File: config.mk
export PLATFORM = ihp-sg13g2
export DESIGN_NAME = instr_phase_sequencer
export DESIGN_NICKNAME = d
export VERILOG_FILES = /design/src/rtl/instr_phase_sequencer_pkg.sv /design/src/rtl/instr_phase_sequencer_seq_wait_timer.sv /design/src/rtl/instr_phase_sequencer.sv
export SDC_FILE = /design/constraint.sdc
export NUM_CORES = 1
export LEC_CHECK = 0
export ABC_AREA = 1
export BUFFER_PORTS_ARGS = -buffer_cell sg13g2_buf_2
export CORE_AREA = 30 30 93 96
export CTS_CLUSTER_SIZE = 7
export DETAILED_ROUTE_END_ITERATION = 8
export DIE_AREA = 0 0 123 126
export PLACE_DENSITY = 0.7
export SLEW_MARGIN = 20
export SYNTH_ARGS = -nofsm -noshare
export SYNTH_HDL_FRONTEND = slang
export SYNTH_SLANG_ARGS = --single-unit
File: constraint.sdc
create_clock -name CLK -period 1.2 [get_ports CLK]
set_input_delay 0.18 -clock CLK [delete_from_list [all_inputs] [get_ports CLK]]
set_output_delay 0.18 -clock CLK [all_outputs]
set_load 0.01 [all_outputs]
File: src/rtl/instr_phase_sequencer_pkg.sv
// Shared constants for the instruction phase sequencer: phase state encodings,
// decoder group codes and the reset NOP encoding.
package instr_phase_sequencer_pkg;

    typedef enum logic [1:0] {
        SEQ_F = 2'b00,
        SEQ_D = 2'b01,
        SEQ_E = 2'b10,
        SEQ_C = 2'b11
    } seq_state_t;

    localparam logic [1:0] GRP_SYS = 2'b00;
    localparam logic [1:0] GRP_LDS = 2'b01;
    localparam logic [1:0] GRP_JMP = 2'b10;
    localparam logic [1:0] GRP_ALU = 2'b11;

    // Group 0, SYSF 0: a NOP the system decoder executes harmlessly.
    localparam logic [15:0] NOP_INSTR = 16'h0000;

    function automatic logic [1:0] instr_group(input logic [15:0] instr);
        return instr[15:14];
    endfunction

endpackage

File: src/rtl/instr_phase_sequencer_seq_wait_timer.sv
// Fetch wait-state counter: counts consecutive not-ready fetch cycles and flags
// a timeout on the MAX_WAIT-th one.
module seq_wait_timer #(
    parameter int unsigned MAX_WAIT = 15
) (
    input  logic CLK,
    input  logic RESETN,
    input  logic fetch_active,
    input  logic mem_ready,
    output logic timeout
);

    localparam logic [7:0] LAST_WAIT = 8'(MAX_WAIT - 1);

    logic [7:0] count;

    assign timeout = fetch_active & ~mem_ready & (count == LAST_WAIT);

    // NOTE: non-blocking assignments for all flops so every register samples
    // pre-edge values regardless of block evaluation order.
    always_ff @(posedge CLK or negedge RESETN) begin
        if (!RESETN) begin
            count <= 8'd0;
        end else if (!fetch_active || mem_ready || timeout) begin
            count <= 8'd0;
        end else begin
            count <= count + 8'd1;
        end
    end

endmodule

File: src/rtl/instr_phase_sequencer.sv
// Four-phase FETCH/DECODE/EXECUTE/COMMIT sequencer with instruction register.
// Define SEQ_WAIT_STATE_EN to honour MEM_READY with a MAX_WAIT fetch timeout.
module instr_phase_sequencer
    import instr_phase_sequencer_pkg::*;
#(
    parameter logic [15:0] RESET_INSTR = NOP_INSTR,
    parameter int unsigned MAX_WAIT    = 15
) (
    input  logic        CLK,
    input  logic        RESETN,
    input  logic [15:0] MEM_DATA,
    input  logic        MEM_READY,
    input  logic        HOLD,
    output logic        MEM_RD,
    output logic [15:0] INSTRUCTION,
    output logic [1:0]  GROUPX,
    output logic        FETCH,
    output logic        DECODE,
    output logic        EXECUTE,
    output logic        COMMIT,
    output logic        PC_INC,
    output logic        BUS_ERR
);

    seq_state_t  state;
    logic [15:0] instr_q;
    logic        pc_inc_q;
    logic        fetch_done;
    logic        fetch_timeout;

`ifdef SEQ_WAIT_STATE_EN
    logic in_fetch;
    logic bus_err_q;

    assign in_fetch   = (state == SEQ_F);
    assign fetch_done = MEM_READY;

    seq_wait_timer #(.MAX_WAIT(MAX_WAIT)) u_wait_timer (
        .CLK          (CLK),
        .RESETN       (RESETN),
        .fetch_active (in_fetch),
        .mem_ready    (MEM_READY),
        .timeout      (fetch_timeout)
    );

    always_ff @(posedge CLK or negedge RESETN) begin
        if (!RESETN) begin
            bus_err_q <= 1'b0;
        end else if (fetch_timeout) begin
            bus_err_q <= 1'b1;
        end
    end

    assign BUS_ERR = bus_err_q;
`else
    logic [8:0] unused_cfg;

    assign unused_cfg    = {MEM_READY, 8'(MAX_WAIT)};
    assign fetch_done    = 1'b1;
    assign fetch_timeout = 1'b0;
    assign BUS_ERR       = 1'b0;
`endif

    always_ff @(posedge CLK or negedge RESETN) begin
        if (!RESETN) begin
            state    <= SEQ_F;
            instr_q  <= RESET_INSTR;
            pc_inc_q <= 1'b0;
        end else begin
            pc_inc_q <= 1'b0;
            case (state)
                SEQ_F: begin
                    if (fetch_done) begin
                        instr_q <= MEM_DATA;
                        state   <= SEQ_D;
                    end else if (fetch_timeout) begin
                        instr_q <= RESET_INSTR;
                        state   <= SEQ_D;
                    end
                end
                SEQ_D: state <= SEQ_E;
                SEQ_E: state <= SEQ_C;
                SEQ_C: begin
                    // Commit actions are idempotent, so holding COMMIT during a stall is safe.
                    if (!HOLD) begin
                        pc_inc_q <= 1'b1;
                        state    <= SEQ_F;
                    end
                end
                default: state <= SEQ_F;
            endcase
        end
    end

    // Gated by RESETN so the read strobe drops the instant reset asserts.
    assign MEM_RD      = (state == SEQ_F) & RESETN;
    assign INSTRUCTION = instr_q;
    assign GROUPX      = instr_group(instr_q);
    assign FETCH       = (state == SEQ_F);
    assign DECODE      = (state == SEQ_D);
    assign EXECUTE     = (state == SEQ_E);
    assign COMMIT      = (state == SEQ_C);
    assign PC_INC      = pc_inc_q;

endmodule

# == Word level (Yosys, flattened, before mapping) ==
# Index checks and enable logic that the tools add are counted.
# totals
register_bits,19
output_inout_bits,25
# classes
n_eq_ne,4
mux,4
bitwise,1
n_reduce_logical,1
# ops
cell,n
one-hot mux 2 bit (4 select lines),1
equality test 2 bit (second input constant),2
equality test 2 x 1 -> 1 bit (second input constant),1
zero test 2 bit,1
two-way mux 1 bit,2
two-way mux 2 bit,1
!= test 2 bit (second input constant),1
AND 1 bit,1

# == Logic depth before layout (Yosys ltp) ==
# Gate-level depths: netlist of the first run.
# logic_depth
ltp_word,2
mapped_depth,5

# == Worst setup path before layout of the first run ==
# No wires, ideal clock.
# synth_path
kind,register to output
startpoint,register state[1]
endpoint,output port MEM_RD
t_arrival_ns,0.610
required_ns,1.020
slack_ns,0.410
path_stages_with_launch,5
cell_sequence,dfrbpq_1 buf_8 nor2_2 buf_8 and2_1
# synth_via
elab_chain_len,2
# synth_rtl
item,line,text
from (decl),instr_phase_sequencer.sv:25,seq_state_t state;
from (signal assigned),instr_phase_sequencer.sv:66,state <= SEQ_F;
from (signal assigned),instr_phase_sequencer.sv:75,state <= SEQ_D;
from (signal assigned),instr_phase_sequencer.sv:78,state <= SEQ_D;
zero test 2 bit,-,
named net FETCH,instr_phase_sequencer.sv:17,"output logic FETCH,"
AND 1 bit,instr_phase_sequencer.sv:96,assign MEM_RD = (state == SEQ_F) & RESETN;
to (decl),instr_phase_sequencer.sv:14,"output logic MEM_RD,"
# The timed path passes the listed nets, and every way through them passes these cells.

# == Worst setup path after layout of the first run ==
# layout_path
startpoint,register state[1]
endpoint,output port FETCH
# layout_via
elab_chain_len,1
# layout_rtl
item,line,text
zero test 2 bit,instr_phase_sequencer.sv:99,assign FETCH = (state == SEQ_F);
to (decl),instr_phase_sequencer.sv:17,
# Every way passes these cells.

==> impl_metrics.ini, run 1 <==
[synthesis]
yosysWarnings = 1
ys_seq_area_share_pct = 54.8
netlist_top_cells_count = dfrbpq_1, inv_1, nor3_1
syn_inst = 106
synth_compound_gate_area_share_pct = 0.534
ys_seq_elements = 19
yosys.area.top_type = dfrbpq_1
avgSynthCellArea_um2 = 16.0
synth.area.mux_share_pct = 0
synthXorXnorAreaFrac_pct = 0.855
ys_types = 16
netlist.area_leader.share_pct = 54.8
synth_flop_cell = dfrbpq_1
synth.top_cells.by_area = dfrbpq_1, nor3_1, inv_1
synth_comb_area_leader = simple AND/OR/NAND/NOR gates
syn-num-nets = 126
yosys.area_share.simple_pct = 31.3
netlist_area_um2 = 1700

[critical_path]
endpoint_kind = output pin
crit_top_cell = buf_2
cp.required_ps = 1020
crit_cells = 3
worstRegToRegCells = 4
slowest_stage = dfrbpq_1
crit_path_start_kind = register
cp-startpoint = state[1]
setup.worst_path.end = FETCH
crit_path_max_fanout = 7
crit_chain = nor2_2 -> buf_2 -> buf_2
r2r_end = INSTRUCTION[8]
r2r_start = state[1]
crit_arrival_ps = 900
slowest_delay_ps = 230
critPathKind = register to output pin
reg2reg_slack_ps = 330
path_delay_family = buffers and inverters
cp_num_buf_inv = 2

[routing]
viasPerCell = 4.90
drtIter0Drc = 33
metal4_wirelength_um = 0
drt-total-wl_um = 3920
ant_nets = 0
wl_metal3_um = 2050
dr.pass1.iters = 2
routedWlPerCell_um = 25.3
vias = 759
top_layer = Metal3
drc = 0
metal2_length_um = 1870

[sta]
fmax_ghz = 0.927
drv_fanout = 0
fin_crit_sh_pct = 89.9
maxSlewHeadroom_pct = 90.4
min_period_ps = 1080
setup_viol = 0
tightest_slew_ps = 240
setup_tns_ps = 0
rsz0062_at_grt = no
fin_ws_ps = 121
hold_violations = 0
drv_slew = 0
skew_ps = 3.02

[floorplanning]
die_x_um = 123
row_count = 17
initial_utilization_pct = 42.4
tap_cells = 0
ios = 45
die_y_um = 126
core_um2 = 4010
die_area_um2 = 15500

[power_and_ir_drop]
netSwitchingFraction_pct = 29.7
leakagePower_uw = 0.128
switchingPower_uw = 789
p_int_uw = 1870
seq_power_share_pct = 51.0
irDropWorstVdd_mv = 6.22
power_frac_comb_pct = 40.5
clkPwrFrac_pct = 8.5
p_per_area_nw_per_um2 = 1260

[clock_tree]
cts.sinks = 19
ctsRootBufferMaster = buf_2
htreeDepth = 2
cts_made_buffers = 5
cts_tree = done
ctsResizeCount = 0
cts_hold_buf = 0
clock_path_buffers = 2
cts_setup_buffers = 0
clk_latency_ps = 200
clkTransAtPathRegs_ps = 60

[grt]
grt_start_max_net_pins = 9
grt_pass1_vias = 845
grtUsageTotal_pct = 3.63
grt_pass1_wl_um = 5920
grt.overflow.total = 0
antenna_found_initial = 0

[finish]
area_delta_synth_final_pct = 23.8
final_core_util_pct = 52.4
insertedDiodeCount = 0
final_cell_count_no_fill = 155
fillerInstances = 246
drive_gt1_share_pct = 41.9
final_nets = 176

[hold_path]
holdCritPathClass = input port to register

[placement]
io_buffers = 42
dp_slack_ps = 338
post-dp-hpwl_um = 3230
dp.cells = 149
gp_congestion = 0.554

[outcome]
status = completed

[flow_run]
maxCapViolations = 0
## worst min path at each step
stage / start / end / slack (ps) / cells after the start
2_1_floorplan: HOLD / PC_INC / 240 / 1
3_3_place_gp: state[0] / state[1] / 320 / 2
3_5_place_dp: HOLD / PC_INC / 320 / 2
4_1_cts: HOLD / PC_INC / 110 / 2
5_1_grt: HOLD / PC_INC / 100 / 2
6_report: HOLD / PC_INC / 110 / 2
## flip-flops by register name, indices dropped and copies added (netlist names)
signal,flops
INSTRUCTION,16
PC_INC,1
state,2
## kinds of logic (layout without fill, tap and decap cells)
| group | after synthesis | after routing |
|---|---|---|
| and+or+nand+nor | 56 | 56 |
| other | 1 | 1 |
| buffers and inverters | 28 | 77 |
| AOI/OAI and AO/OA | 1 | 1 |
| xor gates and xnor gates | 1 | 1 |
| DFF | 19 | 19 |
## area by class of cell
class / instances / area (um^2) / area share (%)
flip-flops and latches: 19 / 931 / 44.3
multi-input cells: 58 / 555 / 26.4
repair buffers: 52 / 455 / 21.7
inverters: 19 / 103 / 4.92
clock buffers: 5 / 45.4 / 2.16
tie cells: 1 / 7.26 / 0.345
clock inverters: 1 / 5.44 / 0.259
## power by group through the flow
| stage | combinational, uW | sequential [uW] | clock, uW |
|---|---|---|---|
| 2_1_floorplan | 668 | 1410 | 0 |
| 3_3_place_gp | 1070 | 1360 | 0 |
| 3_5_place_dp | 1100 | 1370 | 0 |
| 4_1_cts | 1100 | 1360 | 231 |
| 5_1_grt | 1200 | 1380 | 251 |
| 6_report | 1080 | 1350 | 226 |
## metrics by stage
stage / hold slack [ps] / total power, uW / area [um^2]
floorplan: 236 / 2070 / 1700
global placement: 318 / 2440 / 2050
detailed placement: 323 / 2470 / 2050
CTS: 110 / 2700 / 2100
global route: 98.5 / 2830 / 2100
finish: 110 / 2660 / 2100
## cells in the final DEF, fill, tap and decap left out
master    netlist  layout
nor2_2          9       9
nor2b_2         8       8
nand3_1         1       1
nor2_1         10      10
nor3_1         16      16
nand2_1         2       2
xnor2_1         1       1
buf_2           2      48
nor2b_1         9       9
inv_1          19      20
buf_1           5       9
and2_1          1       1
tielo           1       1
a21oi_1         1       1
dfrbpq_1       19      19
## per-layer routing
| metal | vias up | global-route usage, % |
|---|---|---|
| Metal1 | 424 | - |
| Metal4 | 0 | 0 |
| Metal3 | 0 | 6.57 |
| Metal2 | 335 | 8.10 |
| Metal5 | - | 0 |
(Power assumes the default switching activity.)
==> run 2: changes to the inputs <==
--- a/config.mk
+++ b/config.mk
@@ -12,6 +12,7 @@
 export DETAILED_ROUTE_END_ITERATION = 8
 export DIE_AREA = 0 0 123 126
 export PLACE_DENSITY = 0.7
+export REMOVE_ABC_BUFFERS = 1
 export SLEW_MARGIN = 20
 export SYNTH_ARGS = -nofsm -noshare
 export SYNTH_HDL_FRONTEND = slang
==> run 2 against run 1 <==
Clock skew grew 3.8 ps. Sequential power is essentially flat. Largest power group unchanged. Largest cell class unchanged. Via count grew 0.53%. Sequential share of layout area is essentially flat. Global-route usage grew 0.077 points. Power shrank 0.59%. Final cell count is the same. Die area is the same. Critical endpoint is now EXECUTE. Final area is essentially flat. Wire length shrank 0.49%.
==> impl_metrics.ini, run 2 (synthesis results as in run 1) <==
[routing]
metal2_length_um = 2230
vias = 763
routedWlPerCell_um = 25.1
ant_nets = 0
top_layer = Metal4
drc = 0
metal4_wirelength_um = 53
wl_metal3_um = 1620
drtIter0Drc = 22
viasPerCell = 4.92
drt-total-wl_um = 3900
dr.pass1.iters = 4

[clock_tree]
htreeDepth = 2
cts_made_buffers = 5
ctsRootBufferMaster = buf_2
cts_hold_buf = 0
ctsResizeCount = 0
clock_path_buffers = 2
cts.sinks = 19
cts_setup_buffers = 0
cts_tree = done
clkTransAtPathRegs_ps = 50
clk_latency_ps = 190

[floorplanning]
die_area_um2 = 15500
row_count = 17
die_x_um = 123
die_y_um = 126
core_um2 = 4010
initial_utilization_pct = 42.4
tap_cells = 0
ios = 45

[power_and_ir_drop]
leakagePower_uw = 0.127
p_per_area_nw_per_um2 = 1260
irDropWorstVdd_mv = 8.77

[placement]
gp_congestion = 0.520
place_area_um2 = 2050
post-dp-hpwl_um = 3250
dp.cells = 149
io_buffers = 42

[grt]
grt_pass1_wl_um = 5980
grt.overflow.total = 0
antenna_found_initial = 0
grtUsageTotal_pct = 3.70
grt_start_max_net_pins = 9
grt_pass1_vias = 866

[finish]
final_area_um2 = 2100
insertedDiodeCount = 0
final_cell_mix = buf_2, inv_1, dfrbpq_1
area_delta_synth_final_pct = 23.7
drive_gt1_share_pct = 41.3
final_cell_count_no_fill = 155
final_common_cell = buf_2
final_nets = 176
largest_reg_flops = 16

[critical_path]
crit_arrival_ps = 880
cp.required_ps = 1020
endpoint_kind = output pin
critPathKind = register to output pin
crit_path_max_fanout = 8
crit_path_start_kind = register

[sta]
rsz0062_at_grt = no
fmax_ghz = 0.947
drv_fanout = 0
fin_crit_sh_pct = 88.0
maxSlewHeadroom_pct = 91.0
skew_ps = 6.83
setup_viol = 0
drv_slew = 0
tightest_slew_ps = 226
hold_violations = 0
setup_tns_ps = 0
min_period_ps = 1060

[flow_run]
maxCapViolations = 0

[outcome]
status = completed

[hold_path]
holdCritPathClass = input port to register
==> run 2: cell count changes in the layout (fill, tap and decap cells not counted) <==
cell and delta:
buf_1 +1, buf_2 -1
==> run 2: critical path, cell delays in order (launching register included) <==
cell	delay [ps]
dfrbpq_1	200
buf_1	160
buf_1	180
nor2b_1	60
buf_2	90
==> run 2: metal layers <==
| layer | global-route usage [%] | vias up |
|---|---|---|
| Metal1 | - | 425 |
| Metal2 | 9.65 | 324 |
| Metal3 | 5.67 | 14 |
| Metal4 | 0 | 0 |
| Metal5 | 0 | - |
==> run 2: final timing paths <==
kind                       cells after the start  slack [ps]         endpoint      startpoint
min in group asynchronous                      1         190   INSTRUCTION[1]          RESETN
setup / recovery                               4         140          EXECUTE        state[0]
hold reg to reg                                3         370   INSTRUCTION[9]  INSTRUCTION[9]
setup reg to reg                               4         370   INSTRUCTION[3]        state[0]
hold / removal                                 2         120           PC_INC            HOLD
max in group asynchronous                      2         710  INSTRUCTION[12]          RESETN
==> run 2: area by class of cell <==
cell class | count | area (um^2)
multi-input combinational | 58 | 555
inverter | 19 | 103
timing repair buffer | 52 | 454
clock inverter | 1 | 5.44
fill | 245 | 1910
clock buffer | 5 | 45.4
sequential | 19 | 931
tie | 1 | 7.26
==> run 2: power breakdown <==
| group | internal [uW] | switching [uW] |
|---|---|---|
| logic | 525 | 550 |
| clock network | 85.3 | 135 |
| registers | 1250 | 91.6 |
| total | 1860 | 776 |
==> run 2: metrics by stage <==
stage | hold WS [ps] | total power, uW | utilization [%] | worst slack [ps]
after floorplan | 236 | 1970 | - | 159
final | 119 | 2640 | 52.4 | 145
after detailed placement | 317 | 2470 | 51.1 | 354
after CTS | 109 | 2690 | 52.4 | 129
after global placement | 312 | 2430 | 51.1 | 380
after global routing | 105 | 2830 | 52.4 | 54.5
==> run 3: changes to the inputs <==
--- a/config.mk
+++ b/config.mk
@@ -17,3 +17,4 @@
 export SYNTH_ARGS = -nofsm -noshare
 export SYNTH_HDL_FRONTEND = slang
 export SYNTH_SLANG_ARGS = --single-unit
+export TNS_END_PERCENT = 50
==> constraint.sdc (replaced) <==
create_clock -name CLK -period 1 [get_ports CLK]
set_input_delay 0.15 -clock CLK [delete_from_list [all_inputs] [get_ports CLK]]
set_output_delay 0.15 -clock CLK [all_outputs]
set_load 0.01 [all_outputs]
==> run 3 against run 2 <==
Global-route usage shrank 0.14 points. Via count increased by 1.3%. Final area is 0.26% higher. Hold slack got worse by 31 ps. Power grew 20%. Clock skew is essentially flat.
==> impl_metrics.ini, run 3 (synthesis results as in run 1) <==
[outcome]
status = completed

[placement]
place_area_um2 = 2050
post-dp-hpwl_um = 3130
gp_congestion = 0.520
io_buffers = 42

[sta]
maxSlewHeadroom_pct = 90.6
fmax_ghz = 1.07
fin_crit_sh_pct = 93.4
min_period_ps = 934
drv_slew = 0
setup_tns_ps = 0
tightest_slew_ps = 235
hold_violations = 0
setup_viol = 0
skew_ps = 7.03
whs_ps = 87.9
rsz0062_at_grt = no
drv_fanout = 0

[finish]
drive_gt1_share_pct = 43.2
fillerInstances = 244
largest_reg_flops = 16
final_area_um2 = 2110
final_cell_mix = buf_2, inv_1, dfrbpq_1
insertedDiodeCount = 0
regArea_um2 = 931
multiInputGateArea_um2 = 555
final_core_util_pct = 52.5
area_delta_synth_final_pct = 24.0
final_common_cell = buf_2
final_nets = 176

[floorplanning]
core_um2 = 4010
ios = 45
row_count = 17
die_x_um = 123
die_y_um = 126
die_area_um2 = 15500
initial_utilization_pct = 42.4
tap_cells = 0

[clock_tree]
cts_made_buffers = 5
cts_hold_buf = 0
clkTransAtPathRegs_ps = 50
clock_path_buffers = 2
ctsRootBufferMaster = buf_2
clk_latency_ps = 190
cts_setup_buffers = 0
cts.sinks = 19
ctsResizeCount = 0
cts_tree = done
htreeDepth = 2

[routing]
dr.pass1.iters = 4
viasPerCell = 4.99
metal4_wirelength_um = 0
metal2_length_um = 2240
vias = 773
drc = 0
ant_nets = 0
routedWlPerCell_um = 24.7
wl_metal3_um = 1590
drtIter0Drc = 52
drt-total-wl_um = 3830

[grt]
grt_pass1_vias = 804
antenna_found_initial = 0
grt.overflow.total = 0
grt_start_max_net_pins = 9
grt_pass1_wl_um = 5750
grtUsageTotal_pct = 3.56

[power_and_ir_drop]
totalPowerFinal_uw = 3180
leakagePower_uw = 0.128
irDropWorstVdd_mv = 8.76
p_per_area_nw_per_um2 = 1510

[critical_path]
crit_path_max_fanout = 7
cp-startpoint = state[1]
critPathKind = register to output pin
crit_path_start_kind = register
cp.required_ps = 850
crit_arrival_ps = 780
r2r_start = state[0]
endpoint_kind = output pin
r2r_end = INSTRUCTION[10]
reg2reg_slack_ps = 180
worstRegToRegCells = 4

[hold_path]
hold_path_depth = 2
holdCritPathClass = input port to register
hold_end = PC_INC
min_from = HOLD

[flow_run]
maxCapViolations = 0
==> run 3: changes by cell type in the layout (fill, tap and decap cells not counted) <==
| cell | change |
|---|---|
| buf_1 | -3 |
| buf_2 | +3 |
==> run 3: metrics by stage <==
stage	setup slack, ps	instances
6_report	65.8	155
5_1_grt	7.65	155
4_1_cts	37.2	155
3_5_place_dp	195	149
3_3_place_gp	241	149
2_1_floorplan	-10.8	97
==> run 3: cell type report <==
cell class / count / share of cell area (%)
clock buffer: 5 / 2.15
clock inverter: 1 / 0.258
inverter: 19 / 4.91
multi-input combinational: 58 / 26.4
sequential: 19 / 44.2
tie: 1 / 0.345
timing repair buffer: 52 / 21.8
==> run 3: power breakdown <==
group | total, uW | switching, uW | internal (uW)
Combinational | 1290 | 651 | 642
Sequential | 1620 | 114 | 1510
Clock | 263 | 161 | 102
==> run 3: worst max-delay path by stage <==
stage	end	slack, ps	cells past startpoint
CTS	COMMIT	40	4
global route	EXECUTE	8	3
finish	EXECUTE	70	3
global placement	INSTRUCTION[10]	240	4
floorplan	MEM_RD	-10	2
detailed placement	INSTRUCTION[10]	200	4
==> run 3: worst max-delay path: stages (launching register included) <==
cell      delay [ps]
dfrbpq_1         220
buf_1            160
nor2b_1          130
buf_2            100
==> run 3: metal layers <==
layer,part of all wire [%],track usage [%]
Metal5,0,0
Metal3,41,5.16
Metal2,59,9.68
Metal4,0,0
